File: config.mk
export PLATFORM = asap7
export DESIGN_NAME = mdu_iter_flat
export DESIGN_NICKNAME = d
export VERILOG_FILES = /design/src/rtl/mdu_iter_if.sv /design/src/rtl/mdu_iter.sv /design/src/flat_wrapper.sv
export SDC_FILE = /design/constraint.sdc
export NUM_CORES = 1
export LEC_CHECK = 0
export BUFFER_PORTS_ARGS = -buffer_cell BUFx2_ASAP7_75t_R
export CORE_MARGIN = 3
export CORE_UTILIZATION = 35
export CORNER = WC
export CTS_CLUSTER_DIAMETER = 30
export DETAILED_ROUTE_END_ITERATION = 8
export HOLD_SLACK_MARGIN = 15.0
export SYNTH_ARGS = -nofsm -noshare
export SYNTH_HDL_FRONTEND = slang
export SYNTH_SLANG_ARGS = --single-unit
File: constraint.sdc
# times in ps, capacitances in fF
create_clock -name clk -period 2060 [get_ports clk]
set_input_delay 206 -clock clk [delete_from_list [all_inputs] [get_ports clk]]
set_output_delay 206 -clock clk [all_outputs]
set_load 3 [all_outputs]
File: src/rtl/mdu_iter_if.sv
// Handshake bundle between the core and the iterative multiply/divide unit.
//   master (core side): drives start, flush, funct3, rs1_val, rs2_val, rd_addr
//                       and observes busy, done, result, rd_out, we_out.
//   slave  (MDU side) : the mirror image.
interface mdu_iter_if #(
  parameter int XLEN = 32
);
  logic            start;
  logic            flush;
  logic [2:0]      funct3;
  logic [XLEN-1:0] rs1_val;
  logic [XLEN-1:0] rs2_val;
  logic [4:0]      rd_addr;
  logic            busy;
  logic            done;
  logic [XLEN-1:0] result;
  logic [4:0]      rd_out;
  logic            we_out;

  modport master (
    output start, flush, funct3, rs1_val, rs2_val, rd_addr,
    input  busy, done, result, rd_out, we_out
  );

  modport slave (
    input  start, flush, funct3, rs1_val, rs2_val, rd_addr,
    output busy, done, result, rd_out, we_out
  );
endinterface

File: src/rtl/mdu_iter.sv
// Iterative RV32M multiply/divide unit.
//   clk, rst_n : clock (rising edge) and asynchronous active-low reset
//   bus.start/flush/funct3/rs1_val/rs2_val/rd_addr : request from decode/RF read
//   bus.busy   : high from accept until the done cycle, stalls fetch/PC
//   bus.done   : one-cycle pulse, result/rd_out valid
//   bus.result/rd_out : held until the next completed operation
//   bus.we_out : done && rd_out != 0, feeds WE3 of the register file
// Flow: IDLE -> CALC (XLEN shift-add / restoring shift-subtract steps)
//       -> FIXUP (sign correction, half/quotient/remainder select) -> DONE.
// Divide-by-zero and signed overflow resolve at accept and go straight to DONE.
// Optional macro MDU_FAST_MUL_EN: MUL* uses a single-cycle multiplier and
// goes IDLE -> FIXUP; divides are unaffected.
module mdu_iter #(
  parameter int XLEN  = 32,
  parameter int CNT_W = 6
) (
  input logic       clk,
  input logic       rst_n,
  mdu_iter_if.slave bus
);

  localparam logic [XLEN-1:0] MIN_NEG = {1'b1, {(XLEN-1){1'b0}}};

  typedef enum logic [1:0] {S_IDLE, S_CALC, S_FIXUP, S_DONE} state_t;

  function automatic logic [XLEN-1:0] cneg(input logic [XLEN-1:0] v, input logic neg);
    return neg ? (~v + 1'b1) : v;
  endfunction

  function automatic logic [2*XLEN-1:0] cneg_w(input logic [2*XLEN-1:0] v, input logic neg);
    return neg ? (~v + 1'b1) : v;
  endfunction

  state_t            state;
  logic [CNT_W-1:0]  cnt;
  logic [2:0]        op;
  logic [4:0]        rd_lat;
  logic [XLEN-1:0]   opb;      // multiplicand or divisor magnitude
  logic [2*XLEN-1:0] acc;      // MUL: {partial hi, multiplier}; DIV: {remainder, quotient}
  logic [XLEN-1:0]   res;
  logic              q_neg;    // product / quotient must be negated
  logic              r_neg;    // remainder must be negated

  // Accept-time decode
  logic signed [XLEN-1:0] a_s, b_s;
  logic [2:0]      f;
  logic            is_div, a_signed, b_signed, a_neg, b_neg;
  logic            div_zero, div_ovf, special, accept;
  logic [XLEN-1:0] mag_a, mag_b, spec_res;

  assign f   = bus.funct3;
  assign a_s = bus.rs1_val;
  assign b_s = bus.rs2_val;

  always_comb begin
    is_div   = f[2];
    a_signed = (f == 3'd1) || (f == 3'd2) || (f == 3'd4) || (f == 3'd6);
    b_signed = (f == 3'd1) || (f == 3'd4) || (f == 3'd6);
    a_neg    = a_signed && (a_s < 0);
    b_neg    = b_signed && (b_s < 0);
    // Negating -2^(XLEN-1) wraps to itself, which is the correct unsigned magnitude.
    mag_a    = cneg(bus.rs1_val, a_neg);
    mag_b    = cneg(bus.rs2_val, b_neg);
    div_zero = is_div && (bus.rs2_val == '0);
    div_ovf  = is_div && !f[0] && (bus.rs1_val == MIN_NEG) && (bus.rs2_val == '1);
    special  = div_zero || div_ovf;
    if (div_zero) spec_res = f[1] ? bus.rs1_val : '1;
    else          spec_res = f[1] ? '0 : MIN_NEG;
    accept   = (state == S_IDLE) && bus.start && !bus.flush;
  end

`ifdef MDU_FAST_MUL_EN
  logic [2*XLEN-1:0] fast_prod;
  assign fast_prod = (2*XLEN)'(mag_a) * (2*XLEN)'(mag_b);
`endif

  // Iteration step
  logic [XLEN:0]     mul_sum, div_diff;
  logic              qbit;
  logic [2*XLEN-1:0] mul_next, div_next;

  always_comb begin
    mul_sum  = {1'b0, acc[2*XLEN-1:XLEN]} + (acc[0] ? {1'b0, opb} : '0);
    mul_next = {mul_sum, acc[XLEN-1:1]};
    div_diff = {acc[2*XLEN-1:XLEN], acc[XLEN-1]} - {1'b0, opb};
    qbit     = ~div_diff[XLEN];
    div_next = {(qbit ? div_diff[XLEN-1:0] : {acc[2*XLEN-2:XLEN], acc[XLEN-1]}),
                acc[XLEN-2:0], qbit};
  end

  // Fixup: sign correction and field select
  logic [2*XLEN-1:0] prod;
  logic [XLEN-1:0]   quo, rem, fix_res;

  always_comb begin
    prod = cneg_w(acc, q_neg);
    quo  = cneg(acc[XLEN-1:0], q_neg);
    rem  = cneg(acc[2*XLEN-1:XLEN], r_neg);
    if (op[2])            fix_res = op[1] ? rem : quo;
    else if (op == 3'd0)  fix_res = prod[XLEN-1:0];
    else                  fix_res = prod[2*XLEN-1:XLEN];
  end

  // Datapath registers: no reset, only meaningful after an accept
  always_ff @(posedge clk) begin
    if (accept) begin
      op     <= f;
      rd_lat <= bus.rd_addr;
      opb    <= mag_b;
      q_neg  <= a_neg ^ b_neg;
      r_neg  <= a_neg;
      res    <= spec_res;
`ifdef MDU_FAST_MUL_EN
      acc    <= is_div ? {{XLEN{1'b0}}, mag_a} : fast_prod;
`else
      acc    <= {{XLEN{1'b0}}, mag_a};
`endif
    end else if (state == S_CALC) begin
      acc <= op[2] ? div_next : mul_next;
    end else if (state == S_FIXUP) begin
      res <= fix_res;
    end
  end

  // Control FSM with registered outputs
  always_ff @(posedge clk or negedge rst_n) begin
    if (!rst_n) begin
      state      <= S_IDLE;
      cnt        <= '0;
      bus.busy   <= 1'b0;
      bus.done   <= 1'b0;
      bus.we_out <= 1'b0;
      bus.result <= '0;
      bus.rd_out <= '0;
    end else begin
      bus.done   <= 1'b0;
      bus.we_out <= 1'b0;
      if (bus.flush && state != S_IDLE) begin
        state    <= S_IDLE;
        bus.busy <= 1'b0;
      end else begin
        case (state)
          S_IDLE: begin
            if (accept) begin
              bus.busy <= 1'b1;
              cnt      <= '0;
`ifdef MDU_FAST_MUL_EN
              state    <= special ? S_DONE : (is_div ? S_CALC : S_FIXUP);
`else
              state    <= special ? S_DONE : S_CALC;
`endif
            end
          end
          S_CALC: begin
            cnt <= cnt + 1'b1;
            if (cnt == CNT_W'(XLEN - 1)) state <= S_FIXUP;
          end
          S_FIXUP: state <= S_DONE;
          S_DONE: begin
            state      <= S_IDLE;
            bus.busy   <= 1'b0;
            bus.done   <= 1'b1;
            bus.we_out <= (rd_lat != 5'd0);
            bus.result <= res;
            bus.rd_out <= rd_lat;
          end
          default: state <= S_IDLE;
        endcase
      end
    end
  end

endmodule

File: src/flat_wrapper.sv
// flat-port wrapper written by rule: the top's interface ports become plain ports
module mdu_iter_flat 
#(
  parameter int XLEN  = 32,
  parameter int CNT_W = 6
)
  (clk, rst_n, bus_start, bus_flush, bus_funct3, bus_rs1_val, bus_rs2_val, bus_rd_addr, bus_busy, bus_done, bus_result, bus_rd_out, bus_we_out);
  mdu_iter_if #(.XLEN(XLEN)) bus_i ();
  input logic clk;
  input logic rst_n;
  input wire logic [$bits(bus_i.start)-1:0] bus_start;
  input wire logic [$bits(bus_i.flush)-1:0] bus_flush;
  input wire logic [$bits(bus_i.funct3)-1:0] bus_funct3;
  input wire logic [$bits(bus_i.rs1_val)-1:0] bus_rs1_val;
  input wire logic [$bits(bus_i.rs2_val)-1:0] bus_rs2_val;
  input wire logic [$bits(bus_i.rd_addr)-1:0] bus_rd_addr;
  output wire logic [$bits(bus_i.busy)-1:0] bus_busy;
  output wire logic [$bits(bus_i.done)-1:0] bus_done;
  output wire logic [$bits(bus_i.result)-1:0] bus_result;
  output wire logic [$bits(bus_i.rd_out)-1:0] bus_rd_out;
  output wire logic [$bits(bus_i.we_out)-1:0] bus_we_out;
  assign bus_i.start = bus_start;
  assign bus_i.flush = bus_flush;
  assign bus_i.funct3 = bus_funct3;
  assign bus_i.rs1_val = bus_rs1_val;
  assign bus_i.rs2_val = bus_rs2_val;
  assign bus_i.rd_addr = bus_rd_addr;
  assign bus_busy = bus_i.busy;
  assign bus_done = bus_i.done;
  assign bus_result = bus_i.result;
  assign bus_rd_out = bus_i.rd_out;
  assign bus_we_out = bus_i.we_out;
  mdu_iter #(.XLEN(XLEN), .CNT_W(CNT_W)) u_core (.clk(clk), .rst_n(rst_n), .bus(bus_i));
endmodule
==> results of run 1 <==
[power by group through the flow]
stage / Sequential [mW] / Clock [mW] / Combinational [mW]
finish: 0.190 / 0.0911 / 0.532
global placement: 0.191 / 0 / 0.523
detailed placement: 0.192 / 0 / 0.526
CTS: 0.189 / 0.0921 / 0.528
floorplan: 0.152 / 0 / 0.502
global route: 0.193 / 0.0948 / 0.552
[cells in the mapped netlist, types with 33 or more instances]
| cell type | instances |
|---|---|
| AND4x1 | 56 |
| OA21x2 | 177 |
| BUFx2 | 195 |
| OA211x2 | 61 |
| NOR2x1 | 89 |
| OR3x1 | 63 |
| DFFHQNx1 | 138 |
| XOR2x2 | 50 |
| AO32x1 | 41 |
| AND2x2 | 161 |
| XNOR2x2 | 236 |
| AOI21x1 | 86 |
| OR2x2 | 50 |
| OAI21x1 | 41 |
| MAJx2 | 41 |
| DFFASRHQNx1 | 48 |
| AO21x1 | 232 |
| INVx1 | 163 |
| AO221x1 | 33 |
| AND3x1 | 66 |
| NAND2x1 | 140 |
[worst max-delay path: stages]
cell and delay [ps]:
BUFx2 32, OR5x1 91, OR4x1 71, OR2x2 45, OR3x1 59, OR3x1 69
OR3x1 63, OR3x1 89, OR3x1 145, AO21x1 58, OA211x2 56, AOI21x1 21
[cell type report]
cell class              count  area (um^2)  share of cell area
clock inverters            12         2.65             0.00911
repair buffers            143         10.6              0.0365
multi-input cells        1758          197               0.676
inverters                 163         7.14              0.0245
clock buffers              20         5.74              0.0197
flip-flops and latches    186         58.5               0.201
tie cells                  48         2.10             0.00721
well taps                 258         7.52              0.0258
[logic make-up after synthesis]
logic type,after synthesis
xor+xnor,289
compound gates,747
buf+inv,358
fa+ha+maj,43
other cells,1
simple gates,679
flops,186
[routing by layer]
layer / wire, um / global-route usage / vias up
M5: 145 / 0.0141 / 2
M1: - / - / 8020
M3: 3310 / 0.137 / 1321
M6: 0 / 0 / 0
M4: 852 / 0.0257 / 90
M2: 3200 / 0.188 / 12200
M7: 0 / 0 / -
[cells in the final DEF, fill, tap and decap left out, types with 3 or more instances in the layout]
cell type / count
OR5x1: 7
CKINVDCx5p33: 3
OAI21x1: 41
OA31x2: 9
NOR2x1: 89
XOR2x2: 50
AO221x1: 33
OA22x2: 4
BUFx2: 138
AND2x2: 161
OA222x2: 13
BUFx16f: 16
TIEHIx1: 48
OR2x2: 50
MAJx2: 41
XNOR2x1: 3
AO21x1: 232
DFFASRHQNx1: 48
OAI22x1: 3
AOI21x1: 86
OR3x1: 63
DFFHQNx1: 134
BUFx5: 3
AND4x1: 56
AOI22x1: 9
AO32x1: 41
AOI221x1: 7
NAND3x1: 6
AND5x1: 18
NAND2x1: 140
XNOR2x2: 236
AO222x2: 6
OR4x1: 21
INVx1: 162
OA21x2: 177
OA211x2: 61
AND3x1: 66
AOI211x1: 8
AO22x1: 11
[registers in the layout, summed over array words and instances, names as in the netlist]
register / flops
u_core.bus.we_out: 1
u_core.r_neg: 1
u_core.bus.busy: 1
u_core.cnt: 6
u_core.opb: 32
u_core.acc: 64
u_core.q_neg: 1
u_core.bus.done: 1
u_core.rd_lat: 5
u_core.state: 2
u_core.bus.result: 32
u_core.bus.rd_out: 5
u_core.op: 3
u_core.res: 32
[how the worst max path moves through the flow]
stage	end	slack, ps	cells past startpoint
2_1_floorplan	u_core.acc[63]	1052	20
3_3_place_gp	u_core.res[7]	1018	12
3_5_place_dp	u_core.res[6]	1010	12
4_1_cts	u_core.res[6]	1134	12
5_1_grt	u_core.res[6]	1103	12
6_report	u_core.res[6]	1118	12
[metrics by stage]
| stage | area, um^2 | instances | utilization | setup WS, ps | hold WS, ps |
|---|---|---|---|---|---|
| 6_report | 291 | 2588 | 0.373 | 1118 | 81.1 |
| 3_3_place_gp | 283 | 2556 | 0.362 | 1018 | 80.7 |
| 3_5_place_dp | 283 | 2556 | 0.362 | 1010 | 81.8 |
| 4_1_cts | 291 | 2588 | 0.373 | 1134 | 82.1 |
| 2_1_floorplan | 279 | 2350 | - | 1052 | 78.3 |
| 5_1_grt | 291 | 2588 | 0.373 | 1103 | 85.2 |
==> impl_metrics.py, run 1 <==
metrics = {
    "synth": {
        "synth_adder_area_share": 0.0209,
        "ys_ff_latch": 186,
        "avgSynthCellArea_um2": 0.120,
        "synthXorXnorAreaFrac": 0.168,
        "synth-main-ff-cell": "DFFHQNx1",
        "synth_cell_types": 41,
        "synth_top_cell_by_area": "DFFHQNx1",
        "yosys.area.top_type_share": 0.145,
        "syn_area_um2": 277,
        "yosys-top-cells-area": "DFFHQNx1 (15%), XNOR2x2 (14%), AO21x1 (7.3%)",
        "yosysSeqAreaShare": 0.211,
        "synth_comb_area_leader": "compound AO/OA/AOI/OAI gates",
        "netlist_instances": 2303,
        "synth-compound-area-share": 0.300,
        "synth-async-reset-ratio": 0.258,
        "synth-simple-area-share": 0.223,
        "yosys_warnings": 1,
    },
    "pwr": {
        "peakVddDrop_v": 0.00101,
        "p_clk_frac": 0.112,
        "p_sw_frac": 0.414,
        "power.switching_mw": 0.337,
        "pwr-share-seq": 0.234,
        "p_per_area_nw_per_um2": 2790,
        "p_int_mw": 0.473,
        "p_leak_nw": 3100,
        "power_mw": 0.813,
        "p_comb_frac": 0.654,
    },
    "worst_setup_path": {
        "critical_path_class": "in -> reg",
        "startpoint": "bus_rs2_val[3]",
        "r2r_cells": 11,
        "r2r_slack_ps": 1154,
        "endpoint_kind": "register",
        "crit_required_ps": 2143,
        "path_max_fanout": 24,
        "reg2reg_from": "u_core.acc[35]",
        "start_kind": "primary input",
        "r2r_end": "u_core.acc[62]",
        "cp.arrival_ps": 1024,
    },
    "timing": {
        "finalSetupTns_ps": 0,
        "tightestPinTransition_ps": 284,
        "finalCriticalPeriod_ps": 942,
        "slew_headroom": 0.113,
        "setup_violations": 0,
        "grt_setup_unrepaired": "false",
        "drv_slew": 0,
        "fin_skew_ps": 13.1,
        "final.period_utilization": 0.457,
        "hold_viol_final": 0,
        "fmax_mhz": 1060,
    },
    "floorplan": {
        "dieWidth_um": 34.1,
        "die_h_um": 34.1,
        "die_area_um2": 1160,
        "io-pin-count": 116,
        "rows": 103,
        "start_util": 0.355,
        "coreArea_um2": 781,
    },
    "global_routing": {
        "overflow": 0,
        "grt_pass1_vias": 18700,
        "grt_pass1_wl_um": 11000,
        "track_usage": 0.0748,
        "grt_max_degree": 78,
    },
    "worst_hold_path": {
        "min_to": "u_core.res[23]",
        "hold_depth": 1,
        "min-delay-start": "u_core.res[23]",
        "hp-class": "reg -> reg",
    },
    "clock_network": {
        "insertion_delay_ps": 124,
        "path_clk_slew_ps": 22,
        "cts_tree": "built",
        "htree_levels": 4,
        "cts_buffers": 17,
        "cts_hold_buf": 0,
        "ctsResizeCount": 0,
        "cts_sinks": 186,
        "cts_root_buf": "BUFx8",
        "cts_buffer_depth": 2,
        "cts_setup_buffers": 0,
    },
    "routing": {
        "drt-total-wl_um": 7520,
        "first_pass_iters": 4,
        "viasPerCell": 8.35,
        "ant_nets": 0,
        "post_drt_wl_per_cell_um": 2.90,
        "drc": 0,
        "drtIter0Drc": 512,
        "vias": 21600,
    },
    "layout": {
        "syn2layout_area_growth_pct": 5.24,
        "diodes": 0,
        "drive_gt1_frac": 0.427,
        "fin_nets": 2395,
        "fillers": 3764,
    },
    "placed_design": {
        "io_buffers": 115,
        "gp_congestion": 0.615,
        "hpwl_um": 5820,
    },
    "status": {
        "status": "finished, final reports clean",
    },
    "run": {
        "drv_cap": 0,
    },
}
(Power assumes the default switching activity.)
==> run 2, diff against run 1 <==
- clock period: 2060 -> 830 ps (I/O delays scaled with it)
==> impl_metrics.py, run 2 (synthesis gave the netlist of run 1 again) <==
metrics = {
    "routing": {
        "post_drt_wl_per_cell_um": 2.87,
        "first_pass_iters": 4,
        "drt-total-wl_um": 7750,
        "vias": 22200,
        "viasPerCell": 8.22,
        "drtIter0Drc": 492,
        "ant_nets": 0,
        "drc": 0,
    },
    "timing": {
        "grt_setup_unrepaired": "false",
        "drv_slew": 0,
        "slew_headroom": 0.258,
        "finalSetupTns_ps": 0,
        "finalCriticalPeriod_ps": 786,
        "setup_violations": 0,
        "fmax_mhz": 1270,
        "tightestPinTransition_ps": 238,
        "hold_viol_final": 0,
        "final.period_utilization": 0.947,
        "fin_skew_ps": 23.9,
        "finalWorstSetupSlack_ps": 44.2,
    },
    "layout": {
        "drive_gt1_frac": 0.454,
        "final_util": 0.386,
        "multi_input_area_um2": 197,
        "diodes": 0,
        "stdcell_area_um2": 301,
        "stdcell_count": 2705,
        "largest_register_ffs": 64,
        "final_cell_mix": "BUFx2 (244), XNOR2x2 (236), AO21x1 (232)",
        "syn2layout_area_growth_pct": 8.80,
        "final_common_cell": "BUFx2",
        "seq_area_um2": 58.5,
        "top_register": "u_core.acc",
        "fillers": 3819,
        "fin_nets": 2512,
    },
    "worst_setup_path": {
        "cp.arrival_ps": 882,
        "start_kind": "register",
        "crit_required_ps": 926,
        "startpoint": "u_core.acc[0]",
        "endpoint_kind": "register",
        "critical_path_class": "reg -> reg",
        "path_max_fanout": 44,
        "reg2reg_from": "u_core.acc[0]",
    },
    "global_routing": {
        "overflow": 0,
        "track_usage": 0.0777,
        "grt_pass1_wl_um": 11400,
        "grt_max_degree": 53,
        "grt_pass1_vias": 19200,
    },
    "clock_network": {
        "cts_buffer_depth": 2,
        "path_clk_slew_ps": 22,
        "htree_levels": 4,
        "cts_sinks": 186,
        "cts_tree": "built",
        "ctsResizeCount": 0,
        "cts_buffers": 17,
        "cts_root_buf": "BUFx8",
        "insertion_delay_ps": 133,
    },
    "pwr": {
        "p_sw_frac": 0.411,
        "p_int_mw": 1.21,
        "pwr-share-seq": 0.206,
        "p_clk_frac": 0.113,
        "p_comb_frac": 0.681,
        "p_per_area_nw_per_um2": 6840,
        "power.switching_mw": 0.848,
        "p_leak_nw": 3250,
        "peakVddDrop_v": 0.00243,
    },
    "placed_design": {
        "gp_congestion": 0.614,
        "dp_slack_ps": 11.3,
        "hpwl_um": 6080,
        "place_area_um2": 291,
        "io_buffers": 115,
        "dp.cells": 2656,
    },
    "floorplan": {
        "die_h_um": 34.1,
        "coreArea_um2": 781,
        "dieWidth_um": 34.1,
        "start_util": 0.355,
        "rows": 103,
        "io-pin-count": 116,
        "die_area_um2": 1160,
    },
    "worst_hold_path": {
        "hp-class": "in -> reg",
        "min-delay-start": "bus_funct3[0]",
    },
    "run": {
        "drv_cap": 0,
    },
    "status": {
        "status": "finished, final reports clean",
    },
}
run 2: area by class of cell:
| type | instances | share of cell area |
|---|---|---|
| clock buffer | 21 | 0.0206 |
| clock inverter | 11 | 0.0102 |
| inverter | 163 | 0.0237 |
| multi-input combinational | 1758 | 0.654 |
| sequential | 186 | 0.194 |
| tap | 258 | 0.0250 |
| tie | 48 | 0.00697 |
| timing repair buffer | 260 | 0.0651 |
run 2: per-layer routing:
metal	vias to the layer above	GRT usage	part of all wire	wire, um
M6	0	0	0	0
M2	12400	0.196	0.42	3220
M4	91	0.0262	0.12	966
M5	2	0.0122	0.016	121
M3	1492	0.144	0.44	3440
M7	-	0	0	0
M1	8254	-	-	-
run 2: path summary, 6_finish.rpt:
path	end	slack, ps	cells past startpoint
min in group asynchronous	u_core.bus.result[4]	25	3
max reg2reg	u_core.acc[59]	44	12
max	u_core.acc[59]	44	12
min reg2reg	u_core.bus.result[19]	80	2
min	u_core.op[0]	20	3
max in group asynchronous	u_core.cnt[1]	730	3
run 2: per-stage QoR:
step | hold slack [ps] | power (mW)
floorplan | 54.8 | 1.63
global placement | 80.9 | 1.81
detailed placement | 81.7 | 1.82
CTS | 22.5 | 2.05
global route | 17.2 | 2.13
finish | 20.3 | 2.06
run 2: power by group through the flow:
stage / clock (mW) / sequential (mW) / combinational, mW
floorplan: 0 / 0.377 / 1.25
global placement: 0 / 0.427 / 1.38
detailed placement: 0 / 0.428 / 1.39
CTS: 0.236 / 0.422 / 1.39
global route: 0.243 / 0.430 / 1.46
finish: 0.233 / 0.424 / 1.40
run 2: repair_timing:
item	4_1_cts	5_1_grt
hold buffers	15	2
hold endpoints to repair	30	2
setup buffers	0	0
run 2: worst max-delay path, stage by stage, from the launching register on:
cell and delay, ps:
DFFHQNx3 134, BUFx6f 67, BUFx5 84, AO21x1 42, AO32x1 69, NAND2x1 47
AO211x2 47, AND4x1 48, NAND2x1 25, AO221x1 51, XOR2x2 50, AND2x2 30
OA31x2 39
==> run 3, diff against run 2 <==
- CORE_MARGIN: 3 -> not set
==> impl_metrics.py, run 3 (synthesis gave the netlist of run 1 again) <==
metrics = {
    "timing": {
        "fmax_mhz": 1290,
        "fin_skew_ps": 19.9,
        "setup_violations": 0,
        "holdWs_ps": 19.3,
        "tightestPinTransition_ps": 253,
        "finalWorstSetupSlack_ps": 51.9,
        "finalSetupTns_ps": 0,
        "grt_setup_unrepaired": "false",
        "hold_viol_final": 0,
        "finalCriticalPeriod_ps": 778,
        "final.period_utilization": 0.937,
        "slew_headroom": 0.208,
        "drv_slew": 0,
    },
    "global_routing": {
        "grt_pass1_wl_um": 11000,
        "grt_pass1_vias": 19100,
        "track_usage": 0.0983,
        "grt_max_degree": 44,
        "overflow": 0,
    },
    "clock_network": {
        "htree_levels": 4,
        "cts_root_buf": "BUFx8",
        "path_clk_slew_ps": 25,
        "cts_setup_buffers": 0,
        "ctsResizeCount": 0,
        "cts_tree": "built",
        "cts_buffer_depth": 2,
        "cts_hold_buf": 12,
        "cts_sinks": 186,
        "insertion_delay_ps": 130,
        "cts_buffers": 17,
    },
    "worst_setup_path": {
        "endpoint_kind": "register",
        "r2r_end": "u_core.acc[59]",
        "critPathMaxStageDelay_ps": 134,
        "crit_required_ps": 925,
        "start_kind": "register",
        "path_max_fanout": 21,
        "r2r_slack_ps": 52,
        "slowest_stage": "DFFHQNx3",
        "startpoint": "u_core.acc[0]",
        "cp.arrival_ps": 873,
        "reg2reg_from": "u_core.acc[0]",
        "crit_buf_inv": 3,
        "critical_path_class": "reg -> reg",
        "path_delay_family": "compound AO/OA/AOI/OAI gates",
        "worstPathCellList": "BUFx6f -> BUFx6f -> BUFx2 -> AO21x1 -> AO32x1 -> NAND2x1 -> AO211x2 -> AND4x1 -> NAND2x1 -> AO221x1 -> XOR2x2 -> AND2x2 -> OA31x2",
        "r2r_cells": 13,
    },
    "layout": {
        "final_util": 0.385,
        "diodes": 0,
        "final_common_cell": "XNOR2x2",
        "top_register": "u_core.acc",
        "largest_register_ffs": 64,
        "fin_nets": 2503,
        "syn2layout_area_growth_pct": 8.64,
        "final_cell_mix": "XNOR2x2 (236), BUFx2 (235), AO21x1 (232)",
        "fillers": 3775,
        "drive_gt1_frac": 0.452,
        "stdcell_area_um2": 301,
    },
    "worst_hold_path": {
        "min_to": "u_core.rd_lat[3]",
        "hp-class": "in -> reg",
        "min-delay-start": "bus_rd_addr[3]",
        "hold_depth": 3,
    },
    "routing": {
        "viasPerCell": 8.23,
        "vias": 22200,
        "first_pass_iters": 4,
        "drc": 0,
        "drtIter0Drc": 537,
        "post_drt_wl_per_cell_um": 2.80,
        "ant_nets": 0,
        "drt-total-wl_um": 7550,
    },
    "placed_design": {
        "hpwl_um": 5910,
        "io_buffers": 115,
        "gp_congestion": 0.616,
        "place_area_um2": 290,
        "dp_slack_ps": 11.8,
    },
    "pwr": {
        "peakVddDrop_v": 0.00237,
        "p_per_area_nw_per_um2": 6870,
        "p_leak_nw": 3250,
    },
    "floorplan": {
        "io-pin-count": 116,
        "start_util": 0.355,
        "dieWidth_um": 30.1,
        "die_h_um": 30.1,
        "die_area_um2": 907,
        "coreArea_um2": 781,
        "rows": 103,
    },
    "status": {
        "status": "finished, final reports clean",
    },
    "run": {
        "drv_cap": 0,
    },
}
[run 3: area by class of cell]
class	instances	area (um^2)	share of cell area
well taps	258	7.52	0.0250
multi-input cells	1758	197	0.655
inverters	163	7.14	0.0238
repair buffers	251	19.0	0.0632
flip-flops and latches	186	58.5	0.195
tie cells	48	2.10	0.00698
clock inverters	14	3.70	0.0123
clock buffers	18	5.74	0.0191
[run 3: worst min-delay path, stage by stage]
cell	delay [ps]
BUFx2	23
BUFx2	28
OA21x2	35
[run 3: worst max path at each step]
| stage | to | depth (start not counted) |
|---|---|---|
| finish | u_core.acc[59] | 13 |
| global route | u_core.acc[59] | 13 |
| CTS | u_core.acc[59] | 13 |
| detailed placement | u_core.res[4] | 13 |
| global placement | u_core.acc[31] | 13 |
| floorplan | u_core.acc[63] | 20 |
[run 3: metal layers]
metal	share of wire	wire, um	global-route usage	up-vias
M1	-	-	-	8235
M2	0.41	3080	0.248	12300
M3	0.46	3500	0.190	1516
M4	0.12	879	0.0279	84
M5	0.012	89	0.0134	2
M6	0.00013	1	0	0
M7	0	0	0	-
[run 3: stage by stage]
stage | cells | power [mW]
5_1_grt | 2696 | 2.13
3_3_place_gp | 2648 | 1.80
4_1_cts | 2692 | 2.06
6_report | 2696 | 2.07
3_5_place_dp | 2648 | 1.81
2_1_floorplan | 2350 | 1.63
[run 3: power breakdown]
| group | leakage, nW | internal [mW] | switching, mW |
|---|---|---|---|
| Clock | 166 | 0.132 | 0.110 |
| Combinational | 2550 | 0.748 | 0.647 |
| Sequential | 540 | 0.323 | 0.103 |
| Total | 3250 | 1.20 | 0.860 |
